Note: the PDK is modified. The flow below ran on IHP SG13G2 with a modified .lib file, in which the cells' delays, pin capacitances and power were randomly rescaled. The results are therefore not those of the original IHP SG13G2. The other PDK files (.lef, .gds, wire RC) are unchanged.

<file path="config.mk">
export PLATFORM = ihp-sg13g2
export DESIGN_NAME = pipe_stage_ctrl
export DESIGN_NICKNAME = d
export VERILOG_FILES = /design/src/rtl/pipe_stage_ctrl.sv
export SDC_FILE = /design/constraint.sdc
export NUM_CORES = 1
export LEC_CHECK = 0
export BUFFER_PORTS_ARGS = -buffer_cell sg13g2_buf_2
export CORE_MARGIN = 20
export CORE_UTILIZATION = 57
export DETAILED_ROUTE_END_ITERATION = 8
export GPL_TIMING_DRIVEN = 0
export LIB_FILES = /design/modified/sg13g2_stdcell_typ_1p20V_25C.lib
export PLACE_DENSITY = 0.87
export SLEW_MARGIN = 15
export SYNTH_ARGS = -nofsm -noshare
export SYNTH_HDL_FRONTEND = slang
export SYNTH_SLANG_ARGS = --single-unit
</file>
<file path="constraint.sdc">
create_clock -name clk -period 1.9 [get_ports clk]
set_clock_uncertainty 0.1 [all_clocks]
set_input_delay 0.285 -clock clk [delete_from_list [all_inputs] [get_ports clk]]
set_output_delay 0.285 -clock clk [all_outputs]
set_load 0.1 [all_outputs]
</file>
<file path="src/rtl/pipe_stage_ctrl.sv">
// pipe_stage_ctrl: sequencing controller for the four inter-stage buffers of
// the 16-bit core (IF/ID, ID/EX, EX/MEM, MEM/WB). It resolves wide 32-bit
// memory accesses, taken branches, load-use hazards and interrupt injection,
// and counts PC-hold cycles in a saturating counter.
//
// Ports:
//   clk, rst                  clock, synchronous active-high reset
//   i_ex_mem_read, i_ex_rdst  load in EX and its destination register
//   i_id_rsrc1/2, i_id_use1/2 source registers of ID and whether they are read
//   i_branch_taken            branch resolved taken in EX
//   i_mem_wide                EX/MEM instruction needs a two-half access
//   i_int                     external interrupt request
//   o_en_*                    buffer load enables
//   o_flush_*                 buffer loads a bubble when enabled
//   o_pc_hold                 PC does not update
//   o_mem_half                0 = low half / first cycle, 1 = high half
//   o_int_inject              IF/ID loads the INT pseudo-instruction
//   o_stall_cnt               saturating count of PC-hold cycles
//
// Control outputs are combinational (Mealy) from state and inputs; the
// buffers act on them at the next rising edge.
module pipe_stage_ctrl #(
    parameter int unsigned CNT_W   = 16,
    parameter int unsigned RegAddr = 3
) (
    input  logic               clk,
    input  logic               rst,
    input  logic               i_ex_mem_read,
    input  logic [RegAddr-1:0] i_ex_rdst,
    input  logic [RegAddr-1:0] i_id_rsrc1,
    input  logic [RegAddr-1:0] i_id_rsrc2,
    input  logic               i_id_use1,
    input  logic               i_id_use2,
    input  logic               i_branch_taken,
    input  logic               i_mem_wide,
    input  logic               i_int,
    output logic               o_en_ifid,
    output logic               o_en_idex,
    output logic               o_en_exmem,
    output logic               o_en_memwb,
    output logic               o_flush_ifid,
    output logic               o_flush_idex,
    output logic               o_flush_memwb,
    output logic               o_pc_hold,
    output logic               o_mem_half,
    output logic               o_int_inject,
    output logic [CNT_W-1:0]   o_stall_cnt
);

    typedef enum logic {
        ST_RUN   = 1'b0,
        ST_WIDE2 = 1'b1
    } state_t;

    state_t             state;
    state_t             state_nxt;
    logic               int_pend;
    logic               int_pend_nxt;
    logic               int_take;
    logic               load_use;
    logic [CNT_W-1:0]   stall_cnt;

    // Load in EX writes a register that the ID instruction actually reads.
    assign load_use = i_ex_mem_read &&
                      ((i_id_use1 && (i_id_rsrc1 == i_ex_rdst)) ||
                       (i_id_use2 && (i_id_rsrc2 == i_ex_rdst)));

    // Next-state and control outputs; priority wide > branch > load-use > int.
    always_comb begin
        state_nxt     = ST_RUN;
        int_take      = 1'b0;
        o_en_ifid     = 1'b1;
        o_en_idex     = 1'b1;
        o_en_exmem    = 1'b1;
        o_en_memwb    = 1'b1;
        o_flush_ifid  = 1'b0;
        o_flush_idex  = 1'b0;
        o_flush_memwb = 1'b0;
        o_pc_hold     = 1'b0;
        o_mem_half    = 1'b0;
        o_int_inject  = 1'b0;

        if (rst) begin
            // Bubble every buffer; EX/MEM is bubbled by the flushed ID/EX.
            o_flush_ifid  = 1'b1;
            o_flush_idex  = 1'b1;
            o_flush_memwb = 1'b1;
            o_pc_hold     = 1'b1;
        end else begin
            case (state)
                ST_RUN: begin
                    if (i_mem_wide) begin
                        // First half: freeze front end, bubble into WB.
                        o_en_ifid     = 1'b0;
                        o_en_idex     = 1'b0;
                        o_en_exmem    = 1'b0;
                        o_flush_memwb = 1'b1;
                        o_pc_hold     = 1'b1;
                        state_nxt     = ST_WIDE2;
                    end else if (i_branch_taken) begin
                        o_flush_ifid = 1'b1;
                        o_flush_idex = 1'b1;
                    end else if (load_use) begin
                        o_en_ifid    = 1'b0;
                        o_flush_idex = 1'b1;
                        o_pc_hold    = 1'b1;
                    end else if (int_pend) begin
                        // Hold PC so the interrupted instruction is refetched.
                        o_int_inject = 1'b1;
                        o_pc_hold    = 1'b1;
                        int_take     = 1'b1;
                    end
                end
                ST_WIDE2: begin
                    o_mem_half = 1'b1;
                    if (i_branch_taken) begin
                        o_flush_ifid = 1'b1;
                        o_flush_idex = 1'b1;
                    end else if (load_use) begin
                        o_en_ifid    = 1'b0;
                        o_flush_idex = 1'b1;
                        o_pc_hold    = 1'b1;
                    end
                end
                default: begin
                    state_nxt = ST_RUN;
                end
            endcase
        end
    end

    // A new request wins over the clear in the same cycle.
    assign int_pend_nxt = i_int | (int_pend & ~int_take);

    // State, pending interrupt and saturating stall counter.
    always_ff @(posedge clk) begin
        if (rst) begin
            state     <= ST_RUN;
            int_pend  <= 1'b0;
            stall_cnt <= '0;
        end else begin
            state    <= state_nxt;
            int_pend <= int_pend_nxt;
            if (o_pc_hold && (stall_cnt != {CNT_W{1'b1}})) begin
                stall_cnt <= stall_cnt + CNT_W'(1);
            end
        end
    end

    assign o_stall_cnt = stall_cnt;

endmodule

</file>
<file path="ihp-sg13g2_excerpts/config.mk">
# Excerpt of ihp-sg13g2/config.mk
# The design's config.mk overrides what is set with ?=.
export DONT_USE_CELLS += \
sg13g2_lgcp_1 \
sg13g2_sighold \
sg13g2_slgcp_1 \
sg13g2_dfrbp_2
export IO_PLACER_V ?= Metal2
export IO_PLACER_H ?= Metal3
export CORE_MARGIN ?= 17.5
export PLACE_DENSITY ?= 0.65
export MIN_ROUTING_LAYER    ?= Metal2
export MAX_ROUTING_LAYER    ?= Metal5
</file>
<file path="ihp-sg13g2_excerpts/tech.lef">
# Excerpt of ihp-sg13g2/lef/sg13g2_tech.lef
LAYER Metal2
  TYPE ROUTING ;
  DIRECTION VERTICAL ;
  PITCH 0.48 ;
  WIDTH 0.20 ;
END Metal2
LAYER Metal3
  TYPE ROUTING ;
  DIRECTION HORIZONTAL ;
  PITCH 0.42 ;
  WIDTH 0.20 ;
END Metal3
LAYER Metal4
  TYPE ROUTING ;
  DIRECTION VERTICAL ;
  PITCH 0.48 ;
  WIDTH 0.20 ;
END Metal4
LAYER Metal5
  TYPE ROUTING ;
  DIRECTION HORIZONTAL ;
  PITCH 0.42 ;
  WIDTH 0.20 ;
END Metal5
# Excerpt of ihp-sg13g2/lef/sg13g2_stdcell.lef
SITE CoreSite
  CLASS CORE ;
  SIZE 0.48 BY 3.78 ;
END CoreSite
</file>
<file path="ihp-sg13g2_excerpts/setRC.tcl">
# Excerpt of ihp-sg13g2/setRC.tcl
# kohm/um and pF/um, for estimates until the routed wires are extracted.
set_layer_rc -layer Metal2 -resistance 2.53519E-03 -capacitance 1.69121E-04
set_layer_rc -layer Metal3 -resistance 1.54329E-03 -capacitance 1.82832E-04
set_layer_rc -layer Metal4 -resistance 6.31424E-04 -capacitance 1.66454E-04
set_layer_rc -layer Metal5 -resistance 6.84051E-04 -capacitance 8.57431E-05
set_wire_rc -signal -resistance 2.07259E-03 -capacitance 1.73072E-04
set_wire_rc -clock -resistance 2.48603E-03 -capacitance 1.44812E-04
</file>
<file path="ihp-sg13g2_excerpts/modified/cells.lib">
/* modified .lib (not the original values) */
/* An excerpt, not the whole library; the values are the modified ones that the flow read. It holds,
   for a selection of cell families, the type with the most instances after synthesis of run 1. It
   also covers part of the worst setup path after synthesis of run 1. Delay tables are given for
   some arcs of that path, cut to the rows and columns near its slews and loads. Of an arc's
   conditions, only those that set its delay on the path are kept. The other tables are samples, cut
   to their first index points. Other cells, attributes and tables are omitted. */
/* /design/modified/sg13g2_stdcell_typ_1p20V_25C.lib (modified) */
library (sg13g2_stdcell_typ_1p20V_25C) {
  delay_model : table_lookup;
  capacitive_load_unit (1,pf);
  leakage_power_unit : "1pW";
  time_unit : "1ns";
  voltage_unit : "1V";
  nom_voltage : 1.2;
  power_lut_template (POWER_7x7ds1) {
    variable_1 : input_transition_time;
    variable_2 : total_output_net_capacitance;
  }
  lu_table_template (TIMING_DELAY_7x7ds1) {
    variable_1 : input_net_transition;
    variable_2 : total_output_net_capacitance;
  }
  power_lut_template (passive_POWER_7x1ds1) {
    variable_1 : input_transition_time;
  }
  cell (sg13g2_a21oi_1) {
    area : 9.072;
    pin (Y) {
      direction : "output";
      function : "!((A1*A2)+B1)";
      max_capacitance : 0.3;
      timing () {
        related_pin : "A2";
        timing_sense : negative_unate;
        timing_type : combinational;
        cell_fall (TIMING_DELAY_7x7ds1) {
          index_1 ("0.0186, 0.0966");
          index_2 ("0.001, 0.0234");
          values ( \
            "0.0529089, 0.167274", \
            "0.0877555, 0.212455" \
          );
        }
      }
    }
    pin (A1) {
      direction : "input";
      capacitance : 0.00397837;
    }
    pin (A2) {
      direction : "input";
      capacitance : 0.00402533;
    }
    pin (B1) {
      direction : "input";
      capacitance : 0.00379934;
    }
  }
  cell (sg13g2_a21oi_2) {
    area : 14.5152;
    cell_leakage_power : 428.129;
    pin (Y) {
      direction : "output";
      function : "!((A1*A2)+B1)";
      max_capacitance : 0.6;
      internal_power () {
        related_pin : "B1";
        rise_power (POWER_7x7ds1) {
          index_1 ("0.0186, 0.0966");
          index_2 ("0.001, 0.0468, 0.078");
          values ( \
            "0.00664518, 0.00817394, 0.00804933", \
            "0.00662463, 0.00751269, 0.0074335" \
          );
        }
      }
    }
    pin (A1) {
      direction : "input";
      capacitance : 0.00767321;
    }
    pin (A2) {
      direction : "input";
      capacitance : 0.00802597;
    }
    pin (B1) {
      direction : "input";
      capacitance : 0.00744495;
    }
  }
  cell (sg13g2_and2_1) {
    area : 9.072;
    cell_leakage_power : 326.136;
    pin (X) {
      direction : "output";
      function : "(A*B)";
      max_capacitance : 0.3;
      timing () {
        related_pin : "A";
        timing_sense : positive_unate;
        timing_type : combinational;
        cell_rise (TIMING_DELAY_7x7ds1) {
          index_1 ("0.0186, 0.0966, 0.174");
          index_2 ("0.001, 0.0234, 0.039");
          values ( \
            "0.0709383, 0.144538, 0.1913", \
            "0.105381, 0.180022, 0.226703", \
            "0.127984, 0.203509, 0.250431" \
          );
        }
      }
    }
    pin (A) {
      direction : "input";
      capacitance : 0.0031782;
    }
    pin (B) {
      direction : "input";
      capacitance : 0.00317015;
    }
  }
  cell (sg13g2_buf_1) {
    area : 7.2576;
    cell_leakage_power : 154.444;
    pin (X) {
      direction : "output";
      function : "A";
      max_capacitance : 0.3;
      timing () {
        related_pin : "A";
        timing_sense : positive_unate;
        timing_type : combinational;
        cell_rise (TIMING_DELAY_7x7ds1) {
          index_1 ("0.0186, 0.0966");
          index_2 ("0.001, 0.0234, 0.039");
          values ( \
            "0.0422458, 0.0980178, 0.135057", \
            "0.0705282, 0.126844, 0.163944" \
          );
        }
      }
    }
    pin (A) {
      direction : "input";
      capacitance : 0.00314611;
    }
  }
  cell (sg13g2_dfrbpq_1) {
    area : 48.9888;
    cell_leakage_power : 995.506;
    pin (Q) {
      direction : "output";
      function : "IQ";
      max_capacitance : 0.3;
      timing () {
        related_pin : "CLK";
        timing_sense : non_unate;
        timing_type : rising_edge;
        cell_rise (TIMING_DELAY_7x7ds1) {
          index_1 ("0.0186, 0.0966");
          index_2 ("0.001, 0.0234");
          values ( \
            "0.134428, 0.190538", \
            "0.166739, 0.223344" \
          );
        }
      }
    }
    pin (CLK) {
      direction : "input";
      capacitance : 0.00337901;
      internal_power () {
        rise_power (passive_POWER_7x1ds1) {
          index_1 ("0.0186, 0.0966, 0.174");
          values ( \
            "0.0123724, 0.0119398, 0.0119693" \
          );
        }
      }
    }
    pin (D) {
      direction : "input";
      capacitance : 0.00173194;
    }
    pin (RESET_B) {
      direction : "input";
      capacitance : 0.00620573;
    }
    ff (IQ,IQN) {
      clear : "RESET_B'";
      clocked_on : "CLK";
      next_state : "D";
    }
  }
  cell (sg13g2_inv_1) {
    area : 5.4432;
    cell_leakage_power : 140.497;
    pin (Y) {
      direction : "output";
      function : "!(A)";
      max_capacitance : 0.3;
      timing () {
        related_pin : "A";
        timing_sense : negative_unate;
        timing_type : combinational;
        cell_rise (TIMING_DELAY_7x7ds1) {
          index_1 ("0.0186, 0.0966, 0.174");
          index_2 ("0.001, 0.0234");
          values ( \
            "0.0248833, 0.102725", \
            "0.0481984, 0.154129", \
            "0.0598458, 0.194846" \
          );
        }
      }
    }
    pin (A) {
      direction : "input";
      capacitance : 0.0029248;
    }
  }
  cell (sg13g2_mux2_1) {
    area : 18.144;
    cell_leakage_power : 482.824;
    pin (X) {
      direction : "output";
      function : "(!S*A0)+(S*A1)";
      max_capacitance : 0.3;
      timing () {
        related_pin : "A0";
        timing_sense : positive_unate;
        timing_type : combinational;
        cell_rise (TIMING_DELAY_7x7ds1) {
          index_1 ("0.0186, 0.0966, 0.174");
          index_2 ("0.001, 0.0234");
          values ( \
            "0.0637652, 0.120764", \
            "0.0924288, 0.149696", \
            "0.111934, 0.169922" \
          );
        }
      }
      internal_power () {
        related_pin : "S";
        rise_power (POWER_7x7ds1) {
          index_1 ("0.0186, 0.0966");
          index_2 ("0.001, 0.0234");
          values ( \
            "0.0115275, 0.0120109", \
            "0.0114115, 0.0118703" \
          );
        }
      }
    }
    pin (A0) {
      direction : "input";
      capacitance : 0.00322544;
    }
    pin (A1) {
      direction : "input";
      capacitance : 0.00334615;
    }
    pin (S) {
      direction : "input";
      capacitance : 0.00585836;
    }
  }
  cell (sg13g2_nand2b_1) {
    area : 9.072;
    cell_leakage_power : 190.355;
    pin (Y) {
      direction : "output";
      function : "!(!A_N*B)";
      max_capacitance : 0.3;
    }
    pin (A_N) {
      direction : "input";
      capacitance : 0.00309421;
    }
    pin (B) {
      direction : "input";
      capacitance : 0.00417501;
    }
  }
  cell (sg13g2_nand4_1) {
    area : 10.8864;
    pin (Y) {
      direction : "output";
      function : "!(A*B*C*D)";
      max_capacitance : 0.3;
      timing () {
        related_pin : "D";
        timing_sense : negative_unate;
        timing_type : combinational;
        cell_rise (TIMING_DELAY_7x7ds1) {
          index_1 ("0.0186, 0.0966, 0.174");
          index_2 ("0.001, 0.0234, 0.039");
          values ( \
            "0.0334933, 0.0981137, 0.141393", \
            "0.0662269, 0.141078, 0.18479", \
            "0.085805, 0.176798, 0.224326" \
          );
        }
      }
    }
    pin (A) {
      direction : "input";
      capacitance : 0.00396202;
    }
    pin (B) {
      direction : "input";
      capacitance : 0.00415427;
    }
    pin (C) {
      direction : "input";
      capacitance : 0.00418012;
    }
    pin (D) {
      direction : "input";
      capacitance : 0.00413909;
    }
  }
  cell (sg13g2_nor2_1) {
    area : 7.2576;
    cell_leakage_power : 115.264;
    pin (Y) {
      direction : "output";
      function : "!(A+B)";
      max_capacitance : 0.3;
    }
    pin (A) {
      direction : "input";
      capacitance : 0.00319271;
    }
    pin (B) {
      direction : "input";
      capacitance : 0.00306501;
    }
  }
  cell (sg13g2_nor4_1) {
    area : 10.8864;
    pin (Y) {
      direction : "output";
      function : "!(A+B+C+D)";
      max_capacitance : 0.3;
      timing () {
        related_pin : "B";
        timing_sense : negative_unate;
        timing_type : combinational;
        cell_rise (TIMING_DELAY_7x7ds1) {
          index_1 ("0.0966, 0.174");
          index_2 ("0.0648, 0.108");
          values ( \
            "0.793202, 1.24476", \
            "0.81254, 1.26399" \
          );
        }
      }
    }
    pin (A) {
      direction : "input";
      capacitance : 0.00313609;
    }
    pin (B) {
      direction : "input";
      capacitance : 0.00315315;
    }
    pin (C) {
      direction : "input";
      capacitance : 0.00312095;
    }
    pin (D) {
      direction : "input";
      capacitance : 0.00297422;
    }
  }
  cell (sg13g2_o21ai_1) {
    area : 9.072;
    cell_leakage_power : 288.739;
    pin (Y) {
      direction : "output";
      function : "!((A1+A2)*B1)";
      max_capacitance : 0.3;
      timing () {
        related_pin : "A1";
        timing_sense : negative_unate;
        timing_type : combinational;
        cell_fall (TIMING_DELAY_7x7ds1) {
          index_1 ("0.6408, 1.263, 2.5074");
          index_2 ("0.001, 0.0234, 0.039");
          values ( \
            "0.132088, 0.31532, 0.403074", \
            "0.160068, 0.415806, 0.530578", \
            "0.191423, 0.542624, 0.70362" \
          );
        }
      }
    }
    pin (A1) {
      direction : "input";
      capacitance : 0.00377614;
    }
    pin (A2) {
      direction : "input";
      capacitance : 0.00374147;
    }
    pin (B1) {
      direction : "input";
      capacitance : 0.00359479;
    }
  }
  cell (sg13g2_or2_1) {
    area : 9.072;
    cell_leakage_power : 221.747;
    pin (X) {
      direction : "output";
      function : "(A+B)";
      max_capacitance : 0.3;
      timing () {
        related_pin : "A";
        timing_sense : positive_unate;
        timing_type : combinational;
        cell_rise (TIMING_DELAY_7x7ds1) {
          index_1 ("0.0186, 0.0966, 0.174");
          index_2 ("0.001, 0.0234, 0.039");
          values ( \
            "0.0636944, 0.138245, 0.187325", \
            "0.105689, 0.180832, 0.229971", \
            "0.132772, 0.208896, 0.257989" \
          );
        }
      }
    }
    pin (A) {
      direction : "input";
      capacitance : 0.00343156;
    }
    pin (B) {
      direction : "input";
      capacitance : 0.003193;
    }
  }
  cell (sg13g2_tiehi) {
    area : 7.2576;
    cell_leakage_power : 95.8091;
    pin (L_HI) {
      direction : "output";
      function : "1";
    }
  }
  cell (sg13g2_xnor2_1) {
    area : 14.5152;
    cell_leakage_power : 354.476;
    pin (Y) {
      direction : "output";
      function : "!(A^B)";
      max_capacitance : 0.3;
      timing () {
        related_pin : "B";
        timing_sense : positive_unate;
        timing_type : combinational;
        when : "A";
        cell_fall (TIMING_DELAY_7x7ds1) {
          index_1 ("0.0186, 0.0966");
          index_2 ("0.001, 0.0234");
          values ( \
            "0.0532355, 0.120761", \
            "0.0769289, 0.14624" \
          );
        }
      }
    }
    pin (A) {
      direction : "input";
      capacitance : 0.00640884;
    }
    pin (B) {
      direction : "input";
      capacitance : 0.00580067;
    }
  }
}
</file>
# results with the modified .lib
# The excerpt's cells in the synthesized netlist of run 1
synth_cell_usage:
  columns: ["cell", "n", "total_area_um2"]
  rows:
  - ["nor2_1", 21, 152.4]
  - ["dfrbpq_1", 18, 881.8]
  - ["o21ai_1", 14, 127.0]
  - ["mux2_1", 11, 199.6]
  - ["a21oi_2", 11, 159.7]
  - ["inv_1", 9, 49.0]
  - ["nand2b_1", 7, 63.5]
  - ["xnor2_1", 6, 87.1]
  - ["nand4_1", 6, 65.3]
  - ["and2_1", 6, 54.4]
  - ["buf_1", 5, 36.3]
  - ["a21oi_1", 4, 36.3]
  - ["nor4_1", 2, 21.8]
  - ["or2_1", 1, 9.1]
  - ["tiehi", 1, 7.3]
  - ["types not in the excerpt (11)", 34, 377.4]
  - ["total", 156, 2327.9]

# Worst setup path after synthesis of run 1, arc by arc
# Ideal clock, no wire load.
synth_path_start:
  path_kind: "input to register"
  port_arrival_ns: 0.2850
synth_path_arcs:
  columns: ["cell", "pins", "edges", "input_slew_ns", "output_load_pF", "cell_delay_ns", "t_out_ns"]
  rows:
  - ["xnor2_1", "B->Y", "fall->fall", 0.0000, 0.0040, 0.0565, 0.3415]
  - ["nand4_1", "D->Y", "fall->rise", 0.0334, 0.0160, 0.0843, 0.4258]
  - ["a21oi_1", "A2->Y", "rise->fall", 0.0894, 0.0104, 0.1365, 0.5622]
  - ["nor4_1", "B->Y", "fall->rise", 0.1064, 0.1039, 1.2041, 1.7664]
  - ["o21ai_1", "A1->Y", "rise->fall", 1.5439, 0.0017, 0.1764, 1.9427]
synth_path_end:
  arrival_time_ns: 1.9427
  required_ns: 1.6519
  slack_ns: -0.2908

# results with the modified .lib
==> impl_summary.log, run 1 <==
[metrics] drt pass-1 iters: 4
[metrics] cell leakage power: 116 nW
[metrics] unrepaired setup endpoints after global routing: false
[metrics] cell taking the most area after synthesis: sg13g2_dfrbpq_1
[metrics] via count of the first global-routing pass: roughly 1.3k
[metrics] Critical Path End Type: output pin
[metrics] GP Congestion: 0.534
[metrics] hold wc startpoint: i_int
[metrics] count of H-tree levels built during CTS: 2
[metrics] TAP cells: 0
[metrics] antenna violation net count after detailed routing: 0
[metrics] source of the worst register-to-register timing path: o_stall_cnt[0]
[metrics] clock-pin transition on the worst setup and hold timing paths: 0.06 ns
[metrics] Critical Path AT: about 1.3 ns
[metrics] maximum fanout along the worst path: 3
[metrics] most area-consuming cells after synthesis: sg13g2_dfrbpq_1 38%, sg13g2_mux2_1 8.6%, sg13g2_a21oi_2 6.9%, sg13g2_nor2_1 6.5%, sg13g2_o21ai_1 5.5%
[metrics] worst setup slack after layout: 0.197 ns
[metrics] HPWL reported at the end of detailed placement: around 4.4 mm
[metrics] average routed wire per standard cell: around 23 microns
[metrics] type of the most critical hold path: input pin to flop
[metrics] synth unique cells: 26
[metrics] floorplan die width: between 100 and 150 microns
[metrics] die span in y: 104 microns
[metrics] Commonest cells post-synth: 21 x sg13g2_nor2_1, 18 x sg13g2_dfrbpq_1, 14 x sg13g2_o21ai_1
[metrics] Top Layer Used: Metal4
[metrics] Ant. Diodes: 0
[metrics] time the worst path needs with I/O delays and setup: between 1.5 and 2 ns
[metrics] deepest clock path buffer count: 2
[metrics] number of setup violations in the final report: 0
[metrics] total Metal3 wirelength after detailed routing: between 2 and 2.5 mm
[metrics] final critical-path share of the clock period: 0.896
[metrics] buffers plus inverters on the worst setup path: 2
[metrics] TritonCTS clock tree: done
[metrics] Via Count: ~1.3k
[metrics] clock root buffer: sg13g2_buf_2
[metrics] mean cell area of the mapped netlist: between 10 and 15 sq um
[metrics] worst setup path class: input pin to output pin
[metrics] final instance area: between 2000 and 3000 sq um
[metrics] die footprint: between 10000 and 15000 sq um
[metrics] First DRT Iteration DRCs: a little over 80
[metrics] number of gates resized after cts: 0
[metrics] number of remaining DRC errors: 0
[metrics] wire length reported by the detailed router: between 5 and 6 mm
[metrics] Top Ports: 43
[metrics] sequential element share of the synthesized area: 0.379
[metrics] # Post-CTS Setup Buffers: 0
[metrics] first-pass GRT wire length: between 8 and 9 mm
[metrics] maximum number of pins on one net before global-route repair: 9
[metrics] leftover overflow at the end of global routing: 0
[metrics] critical path's largest stage delay: roughly 0.3 ns
[metrics] post-place setup slack: 0.192 ns
[metrics] nets@finish: 246
[metrics] fin. max-slew vios: 0
[metrics] flip-flop and latch count after synthesis: 18
[metrics] YS warnings: 1
[metrics] slew margin rel.: 0.882
[metrics] Core Area: approximately 3800 sq um
[metrics] max frequency: between 0.5 and 0.6 GHz
[metrics] Syn Std Cell Area: around 2300 sq um
[metrics] clock latency on the worst-skew pair: around 0.18 ns
[metrics] area share of the leading cell type in the synthesized netlist: 0.379
[metrics] Maximum Capacitance Violations: 0
[metrics] Initial Utilization: 0.607
[metrics] launching element type of the critical path: input pin
[metrics] Required @ worst endpoint: about 1.5 ns
[metrics] run status: complete, no violations
[metrics] number of hold buffers added after cts: 0
[metrics] antenna violations before repair: 0
[metrics] number of placement rows: 16
[metrics] CP cell instances: buf_2 > xnor2_1 > nand4_1 > a21oi_1 > a21oi_1 > buf_2
[metrics] area growth from synthesis to layout: 27.1%
[metrics] number of max-fanout violations in the final report: 0
[metrics] Cell Pwr Density: between 300 and 400 nW/um^2
[metrics] Worst-Margin Slew: roughly 0.30 ns
[metrics] WL Metal2: 3.01 mm
[metrics] kind of cell adding the most delay to the critical path: compound AO/OA/AOI/OAI gates
[metrics] clock sink count: 18
[metrics] final hold vios: 0
[metrics] Critical Path Start: i_ex_rdst[2]
[metrics] cell with the most instances after synthesis: sg13g2_nor2_1
[metrics] maximum ir drop on the vdd rail: 0.00297 V
[metrics] proportion of layout cells with a drive suffix above 1: 0.297
[metrics] number of buffers inserted by port buffering: 41
[metrics] Post-Route Setup TNS: 0 ns
[metrics] Post-Syn Instances: between 150 and 200
[metrics] global-route total usage across every layer: 0.0708
[metrics] total clock buffers created by CTS: 5
[metrics] cell with the biggest individual delay on the critical path: sg13g2_a21oi_1
[metrics] Metal4 WL post-DR: 215 microns
[metrics] average vias per placed instance: between 5 and 6
[metrics] overall power after layout: approximately 0.98 mW
[metrics] Area after DPL: 2900 sq um
[metrics] Primary FF master, synth: sg13g2_dfrbpq_1
[path summary, 6_finish.rpt]
path / end / slack [ns] / depth (start not counted)
worst max-delay path: o_en_ifid / 0.20 / 6
worst min register to register: int_pend / 0.19 / 2
worst max register to register: o_stall_cnt[2] / 0.34 / 7
worst min-delay path: int_pend / 0.15 / 3
[metrics by stage]
| stage | hold WS (ns) | utilization | std cells |
|---|---|---|---|
| floorplan | 0.156 | - | 174 |
| global placement | 0.172 | 0.742 | 215 |
| detailed placement | 0.174 | 0.756 | 222 |
| CTS | 0.140 | 0.772 | 229 |
| global route | 0.142 | 0.772 | 229 |
| finish | 0.154 | 0.772 | 229 |
[logic make-up after synthesis]
group                     share of synthesized area
DFF                                           0.379
muxes                                        0.0857
other                                       0.00312
buffers and inverters                        0.0592
and+or+nand+nor                               0.267
AOI/OAI and AO/OA                             0.169
xor gates and xnor gates                     0.0374
[worst reg2reg max path, delay by kind of cell (launching register included)]
kind,cells,stage delay [ns]
buffers and inverters,2,0.26
muxes,1,0.13
AOI/OAI and AO/OA,2,0.24
DFF,1,0.23
and+or+nand+nor,2,0.50
[cells in the final DEF (no fill, tap or decap)]
cell / count
sg13g2_buf_2: 49
sg13g2_nor2_1: 21
sg13g2_tiehi: 19
sg13g2_dfrbpq_1: 18
sg13g2_o21ai_1: 14
sg13g2_buf_1: 12
sg13g2_nor2b_1: 11
sg13g2_a21oi_2: 11
sg13g2_mux2_1: 11
sg13g2_inv_1: 9
sg13g2_nand2b_1: 7
sg13g2_xnor2_1: 6
sg13g2_nand4_1: 6
sg13g2_and2_1: 6
sg13g2_a21oi_1: 4
sg13g2_nor3_1: 4
sg13g2_a221oi_1: 4
sg13g2_and4_1: 3
sg13g2_buf_4: 3
sg13g2_and4_2: 2
sg13g2_nand2_1: 2
sg13g2_nor4_2: 1
sg13g2_a21o_1: 1
sg13g2_nand2_2: 1
sg13g2_or2_1: 1
sg13g2_nor2_2: 1
sg13g2_nor4_1: 1
sg13g2_nand3_1: 1
[area by class of cell]
class                      instances  area (sq um)
multi-input combinational        119          1320
sequential                        18           882
fill                             187           873
timing repair buffer              48           423
tie                               19           138
buffer                             9          88.9
clock buffer                       7          63.5
inverter                           9          49.0
[state kept, by name, indices dropped and copies added, names as in the netlist]
signal,cells
int_pend,1
o_stall_cnt,16
state,1
[report_power, final]
part / switching, mW / total, mW / internal, mW
registers: 0.00828 / 0.592 / 0.583
clock network: 0.0980 / 0.206 / 0.107
logic: 0.122 / 0.179 / 0.0575
total: 0.228 / 0.976 / 0.748
[per-layer routing]
layer	global-route usage	vias to the layer above
Metal3	0.0979	41
Metal1	-	682
Metal5	0	-
Metal4	0	0
Metal2	0.199	567
Note: power is estimated with default switching activity, not from simulation.
==> inputs of run 2 (changes only) <==
ABC_AREA = 1   (was not set)
CORE_AREA = 20 20 83 86   (was not set)
CORE_MARGIN = not set   (was 20)
CORE_UTILIZATION = not set   (was 57)
DIE_AREA = 0 0 103 106   (was not set)
PLACE_DENSITY = 0.84   (was 0.87)
# results with the modified .lib
==> run 2 against run 1 <==
Hold slack better by 0.0098 ns. Synthesized area is 9.3% lower. Design area is 5.5% lower. Critical path depth is 8 higher. Via count is 10% lower. Synthesized cell count is 5.8% lower. Critical path type is now flop to flop.
==> impl_summary.log, run 2 <==
[metrics] most common cell after layout, fill and taps aside: sg13g2_buf_2
[metrics] minimum hold slack: 0.164 ns (+0.00982 ns)
[metrics] antenna violations before repair: 0 (unchanged)
[metrics] clock-pin transition on the worst setup and hold timing paths: 0.06 ns (about the same)
[metrics] drt pass-1 iters: 4 (unchanged)
[metrics] count of H-tree levels built during CTS: 2 (unchanged)
[metrics] Cell Pwr Density: 362 nW/um^2 (+9.7%)
[metrics] total Metal3 wirelength after detailed routing: 1.81 mm (-13%)
[metrics] cell taking the most area after synthesis: sg13g2_dfrbpq_1
[metrics] Combinational Power Share: 0.202 (+0.018)
[metrics] slew margin rel.: 0.906 (+0.0245)
[metrics] floorplan die width: 103 microns (-0.87%)
[metrics] max frequency: 0.544 GHz (-7.3%)
[metrics] Worst-Margin Slew: 0.235 ns (-0.0615 ns)
[metrics] Primary FF master, synth: sg13g2_dfrbpq_1
[metrics] Top Ports: 43 (unchanged)
[metrics] Syn Std Cell Area: 2110 sq um (-9.3%)
[metrics] average vias per placed instance: 5.13 (-8.9%)
[metrics] nets@finish: 243 (-1.2%)
[metrics] time the worst path needs with I/O delays and setup: 1.84 ns (+0.135 ns)
[metrics] commonest cells after routing, fill and taps aside: 50 x sg13g2_buf_2, 34 x sg13g2_nor2_1, 19 x sg13g2_tiehi, 14 x sg13g2_dfrbpq_1
[metrics] type of the most critical hold path: input pin to flop
[metrics] First DRT Iteration DRCs: 80 (-2.4%)
[metrics] Critical Path AT: 1.81 ns (+0.49 ns)
[metrics] number of setup violations in the final report: 0 (unchanged)
[metrics] cell with the most instances after synthesis: sg13g2_nor2_1
[metrics] leftover overflow at the end of global routing: 0 (unchanged)
[metrics] fin. max-slew vios: 0 (unchanged)
[metrics] number of buffers inserted by port buffering: 41 (unchanged)
[metrics] flip-flop and latch count after synthesis: 18 (unchanged)
[metrics] Metal4 WL post-DR: 173 microns (-20%)
[metrics] cell leakage power: 124 nW (+6.7%)
[metrics] average routed wire per standard cell: 20.9 microns (-10%)
[metrics] Critical Path End Type: flop
[metrics] launching element type of the critical path: flop
[metrics] die footprint: 10900 sq um (+1.1%)
[metrics] deepest clock path buffer count: 2 (unchanged)
[metrics] antenna violation net count after detailed routing: 0 (unchanged)
[metrics] wire length reported by the detailed router: 4.72 mm (-11%)
[metrics] maximum ir drop on the vdd rail: 0.00297 V (about the same)
[metrics] Via Count: 1160 (-10%)
[metrics] final hold vios: 0 (unchanged)
[metrics] Ant. Diodes: 0 (unchanged)
[metrics] Commonest cells post-synth: 34 x sg13g2_nor2_1, 18 x sg13g2_dfrbpq_1, 14 x sg13g2_inv_1
[metrics] Maximum Capacitance Violations: 0 (unchanged)
[metrics] proportion of layout cells with a drive suffix above 1: 0.341 (+0.0438)
[metrics] HPWL reported at the end of detailed placement: 3.76 mm (-14%)
[metrics] final critical-path share of the clock period: 0.967 (+0.0710)
[metrics] WL Metal2: 2.73 mm (-9.2%)
[metrics] synth unique cells: 24 (-7.7%)
[metrics] number of placement rows: 16 (unchanged)
[metrics] Initial Utilization: 0.560 (-0.0479)
[metrics] most area-consuming cells after synthesis: sg13g2_dfrbpq_1 42%, sg13g2_nor2_1 12%, sg13g2_nor3_2 8.5%, sg13g2_nor2b_1 5.6%, sg13g2_nor3_1 5.6%
[metrics] number of max-fanout violations in the final report: 0 (unchanged)
[metrics] total clock buffers created by CTS: 5 (unchanged)
[metrics] TAP cells: 0 (unchanged)
[metrics] number of hold buffers added after cts: 0 (unchanged)
[metrics] Required @ worst endpoint: 1.87 ns (+0.36 ns)
[metrics] maximum number of pins on one net before global-route repair: 9 (unchanged)
[metrics] maximum fanout along the worst path: 8 (+5)
[metrics] clock sink count: 18 (unchanged)
[metrics] number of remaining DRC errors: 0 (unchanged)
[metrics] sequential element share of the synthesized area: 0.418 (+0.0387)
[metrics] worst setup path class: flop to flop
[metrics] via count of the first global-routing pass: 1123 (-12%)
[metrics] area growth from synthesis to layout: 32.5%
[metrics] Largest register FFs: 16 (unchanged)
[metrics] die span in y: 106 microns (+2.0%)
[metrics] share of total power in sequential cells: 0.598 (-0.008)
[metrics] GP Congestion: 0.562 (+5.3%)
[metrics] Post-Syn Instances: 147 (-5.8%)
[metrics] YS warnings: 1 (unchanged)
[metrics] run status: complete, no violations
[metrics] clock share of power: 0.200 (-0.010)
[metrics] area share of the leading cell type in the synthesized netlist: 0.418 (+0.0387)
[metrics] clock latency on the worst-skew pair: 0.17 ns (about the same)
[metrics] clock root buffer: sg13g2_buf_2
[metrics] final cell utilization of the core: 0.741 (-0.0309)
[metrics] internal power contribution: 0.766 mW (+2.4%)
[metrics] global-route total usage across every layer: 0.0609 (-0.00994)
[metrics] Core Area: 3770 sq um (-1.5%)
[metrics] first-pass GRT wire length: 7.18 mm (-12%)
[metrics] Net Sw Power: 0.247 mW (+8.4%)
[metrics] TritonCTS clock tree: done
[metrics] net switching fraction of the power: 0.244 (+0.0103)
[metrics] mean cell area of the mapped netlist: 14.4 sq um (-3.7%)
[run 2: cell count changes after synthesis, moves of 5 or more]
cell,change
sg13g2_a21oi_2,-11
sg13g2_and2_1,-5
sg13g2_inv_1,+5
sg13g2_mux2_1,-11
sg13g2_nand2b_1,-7
sg13g2_nand4_1,-5
sg13g2_nor2_1,+13
sg13g2_nor3_1,+9
sg13g2_nor3_2,+11
sg13g2_o21ai_1,-12
sg13g2_xor2_1,+7
[run 2: cell type report]
cell class,count,area (sq um)
Buffer,5,50.8
Clock buffer,7,63.5
Fill cell,181,976
Inverter,16,107
Multi-Input combinational cell,107,1070
Sequential cell,18,889
Tie cell,19,138
Timing Repair Buffer,54,477
[run 2: path summary, 6_finish.rpt]
path,endpoint,cells after the start,from,slack (ns)
setup / recovery,o_stall_cnt[12],14,o_stall_cnt[0],0.06
hold / removal,int_pend,3,i_int,0.16
setup reg to reg,o_stall_cnt[12],14,o_stall_cnt[0],0.06
hold reg to reg,o_stall_cnt[5],2,o_stall_cnt[5],0.19
[run 2: power by group through the flow]
stage	registers [mW]	clock network [mW]	logic (mW)
2_1_floorplan	0.653	0	0.109
3_3_place_gp	0.614	0	0.196
3_5_place_dp	0.615	0	0.203
4_1_cts	0.606	0.207	0.204
5_1_grt	0.606	0.219	0.216
6_report	0.606	0.202	0.205
[run 2: layer usage]
metal | track usage | vias up | part of all wire
Metal4 | 0 | 0 | 0.037
Metal2 | 0.171 | 514 | 0.58
Metal1 | - | 613 | -
Metal3 | 0.0853 | 33 | 0.38
Metal5 | 0 | - | 0
[run 2: through the flow]
stage               power [mW]  TNS [ns]  std cells  area [sq um]  setup slack [ns]
global placement         0.810         0        206          2630            0.0570
detailed placement       0.819     -1.11        209          2650            -0.159
finish                    1.01         0        226          2800            0.0623
global route              1.04    -0.127        226          2800           -0.0473
CTS                       1.02         0        219          2740            0.0161
floorplan                0.761         0        165          2260            0.0211
[run 2: cells by family (layout without fill, tap and decap cells)]
logic type,count (synthesis),after routing,synth area share
AO/OA/AOI/OAI,3,3,0.0129
XOR/XNOR,13,13,0.0893
buffers and inverters,21,82,0.0739
flip-flops,18,18,0.418
other,1,19,0.00344
AND/OR/NAND/NOR,91,91,0.403
[run 2: critical path, cell delays in order (launching register included)]
cell and delay [ns]:
sg13g2_dfrbpq_2 0.20, sg13g2_nand2_2 0.09, sg13g2_nor3_2 0.16, sg13g2_nand3_1 0.15, sg13g2_nor3_2 0.15, sg13g2_nand3_1 0.10
sg13g2_buf_2 0.09, sg13g2_nor3_2 0.13, sg13g2_nand2_2 0.10, sg13g2_nor3_2 0.12, sg13g2_buf_4 0.11, sg13g2_buf_4 0.10
sg13g2_nor3_1 0.04, sg13g2_nor2_1 0.07, sg13g2_nor2b_1 0.03
[run 2: timing repair]
action                                  in CTS  in global routing
gates cloned                                 0                  0
endpoints found under the setup margin       8                 11
resized for setup                            0                  3
setup buffers                                3                  7
pin swaps                                    3                  5
==> inputs of run 3 (changes only) <==
CORE_AREA = 17 17 80 83   (was 20 20 83 86)
DIE_AREA = 0 0 97 100   (was 0 0 103 106)
# results with the modified .lib
==> run 3 against run 2 <==
Total power about the same. Largest power group unchanged. Clock power about the same. Sequential power about the same. Critical path depth unchanged. Combinational power about the same.
==> impl_summary.log, run 3 (synthesis results as in run 2) <==
[metrics] Maximum Capacitance Violations: 0 (unchanged)
[metrics] type of the most critical hold path: input pin to flop
[metrics] cell leakage power: 127 nW (+2.3%)
[metrics] maximum ir drop on the vdd rail: 0.00205 V (-31%)
[metrics] die span in y: 100 microns (-5.7%)
[metrics] fin. max-slew vios: 0 (unchanged)
[metrics] Largest register FFs: 16 (unchanged)
[metrics] total clock buffers created by CTS: 5 (unchanged)
[metrics] average routed wire per standard cell: 19.4 microns (-7.2%)
[metrics] slew margin rel.: 0.907 (about the same)
[metrics] number of remaining DRC errors: 0 (unchanged)
[metrics] First DRT Iteration DRCs: 91 (+14%)
[metrics] die footprint: 9700 sq um (-11%)
[metrics] HPWL reported at the end of detailed placement: 3.46 mm (-7.9%)
[metrics] Post-Route Setup TNS: 0 ns (unchanged)
[metrics] Metal4 WL post-DR: 126 microns (-27%)
[metrics] max frequency: 0.563 GHz (+3.5%)
[metrics] Top Ports: 43 (unchanged)
[metrics] Cell Pwr Density: 364 nW/um^2 (+0.47%)
[metrics] clock latency on the worst-skew pair: 0.17 ns (about the same)
[metrics] maximum number of pins on one net before global-route repair: 9 (unchanged)
[metrics] number of setup violations in the final report: 0 (unchanged)
[metrics] most common cell after layout, fill and taps aside: sg13g2_buf_2
[metrics] GP Congestion: 0.547 (-2.7%)
[metrics] number of max-fanout violations in the final report: 0 (unchanged)
[metrics] launching element type of the critical path: flop
[metrics] floorplan die width: 97 microns (-5.8%)
[metrics] Critical Path AT: 1.76 ns (-0.05 ns)
[metrics] deepest clock path buffer count: 2 (unchanged)
[metrics] leftover overflow at the end of global routing: 0 (unchanged)
[metrics] time the worst path needs with I/O delays and setup: 1.78 ns (-0.0621 ns)
[metrics] average vias per placed instance: 4.95 (-3.6%)
[metrics] Worst-Margin Slew: 0.233 ns (-0.00159 ns)
[metrics] Initial Utilization: 0.560 (unchanged)
[metrics] drt pass-1 iters: 4 (unchanged)
[metrics] final critical-path share of the clock period: 0.935 (-0.0327)
[metrics] wire length reported by the detailed router: 4.36 mm (-7.6%)
[metrics] antenna violation net count after detailed routing: 0 (unchanged)
[metrics] Core Area: 3770 sq um (unchanged)
[metrics] run status: complete, no violations
[metrics] WL Metal2: 2.51 mm (-8.2%)
[metrics] Ant. Diodes: 0 (unchanged)
[metrics] number of placement rows: 16 (unchanged)
[metrics] worst setup slack after layout: 0.124 ns (+0.0621 ns)
[metrics] clock sink count: 18 (unchanged)
[metrics] Required @ worst endpoint: 1.88 ns (about the same)
[metrics] area growth from synthesis to layout: 31.9%
[metrics] via count of the first global-routing pass: 1140 (+1.5%)
[metrics] first-pass GRT wire length: 6.90 mm (-3.9%)
[metrics] clock root buffer: sg13g2_buf_2
[metrics] antenna violations before repair: 0 (unchanged)
[metrics] proportion of layout cells with a drive suffix above 1: 0.342 (+0.00151)
[metrics] number of buffers inserted by port buffering: 41 (unchanged)
[metrics] count of H-tree levels built during CTS: 2 (unchanged)
[metrics] TritonCTS clock tree: done
[metrics] number of hold buffers added after cts: 0 (unchanged)
[metrics] Critical Path End Type: flop
[metrics] worst setup path class: flop to flop
[metrics] post-place setup slack: -0.158 ns (+0.00120 ns)
[metrics] clock-pin transition on the worst setup and hold timing paths: 0.05 ns (about the same)
[metrics] maximum fanout along the worst path: 8 (unchanged)
[metrics] TAP cells: 0 (unchanged)
[metrics] Via Count: 1113 (-4.1%)
[metrics] commonest cells after routing, fill and taps aside: 51 x sg13g2_buf_2, 34 x sg13g2_nor2_1, 19 x sg13g2_tiehi, 14 x sg13g2_dfrbpq_1
[metrics] total Metal3 wirelength after detailed routing: 1.72 mm (-5.0%)
[metrics] final cell utilization of the core: 0.738 (-0.00336)
[metrics] global-route total usage across every layer: 0.0670 (+0.00609)
[metrics] nets@finish: 242 (-0.41%)
[metrics] final hold vios: 0 (unchanged)
==> run 3: final timing paths <==
path / start / endpoint / depth (start not counted) / slack, ns
hold reg to reg: o_stall_cnt[6] / o_stall_cnt[6] / 2 / 0.18
setup / recovery: o_stall_cnt[0] / o_stall_cnt[12] / 14 / 0.12
setup reg to reg: o_stall_cnt[0] / o_stall_cnt[12] / 14 / 0.12
hold / removal: i_int / int_pend / 3 / 0.16
==> run 3: cell type report <==
type,instances,area (sq um)
Buffer,5,50.8
Tie cell,19,138
Fill cell,179,989
Multi-Input combinational cell,107,1070
Clock buffer,7,63.5
Inverter,16,107
Timing Repair Buffer,53,464
Sequential cell,18,889
==> run 3: timing repair <==
action / in CTS / in global routing
gates resized for setup: 0 / 2
pin swaps: 3 / 6
endpoints found under the setup margin: 10 / 11
endpoints found under the hold margin: 0 / 0
setup buffers: 4 / 5
==> run 3: report_power, final <==
group | internal [mW] | switching, mW | total (mW)
clock network | 0.107 | 0.0963 | 0.204
logic | 0.0650 | 0.138 | 0.203
registers | 0.593 | 0.0128 | 0.606
total | 0.766 | 0.247 | 1.01
==> run 3: metrics by stage <==
step | area [sq um] | hold slack [ns] | total power, mW | cells
2_1_floorplan | 2260 | 0.207 | 0.761 | 165
3_3_place_gp | 2630 | 0.170 | 0.810 | 206
3_5_place_dp | 2650 | 0.176 | 0.818 | 209
4_1_cts | 2740 | 0.156 | 1.02 | 220
5_1_grt | 2790 | 0.149 | 1.05 | 225
6_report | 2790 | 0.163 | 1.01 | 225
==> run 3: worst max-delay path: stages (launching register included) <==
cell and delay [ns]:
sg13g2_dfrbpq_2 0.20, sg13g2_nand2_2 0.08, sg13g2_nor3_2 0.12, sg13g2_nand3_1 0.13, sg13g2_nor3_2 0.14, sg13g2_nand3_1 0.10
sg13g2_buf_2 0.09, sg13g2_nor3_2 0.13, sg13g2_nand2_2 0.09, sg13g2_nor3_2 0.11, sg13g2_buf_4 0.11, sg13g2_buf_2 0.12
sg13g2_nor3_1 0.05, sg13g2_nor2_1 0.07, sg13g2_nor2b_1 0.03
==> run 3: layer usage <==
metal,vias to the layer above,share of wire,track usage
Metal1,614,-,-
Metal2,481,0.58,0.182
Metal3,18,0.40,0.0972
Metal4,0,0.029,0.00213
Metal5,-,0,0
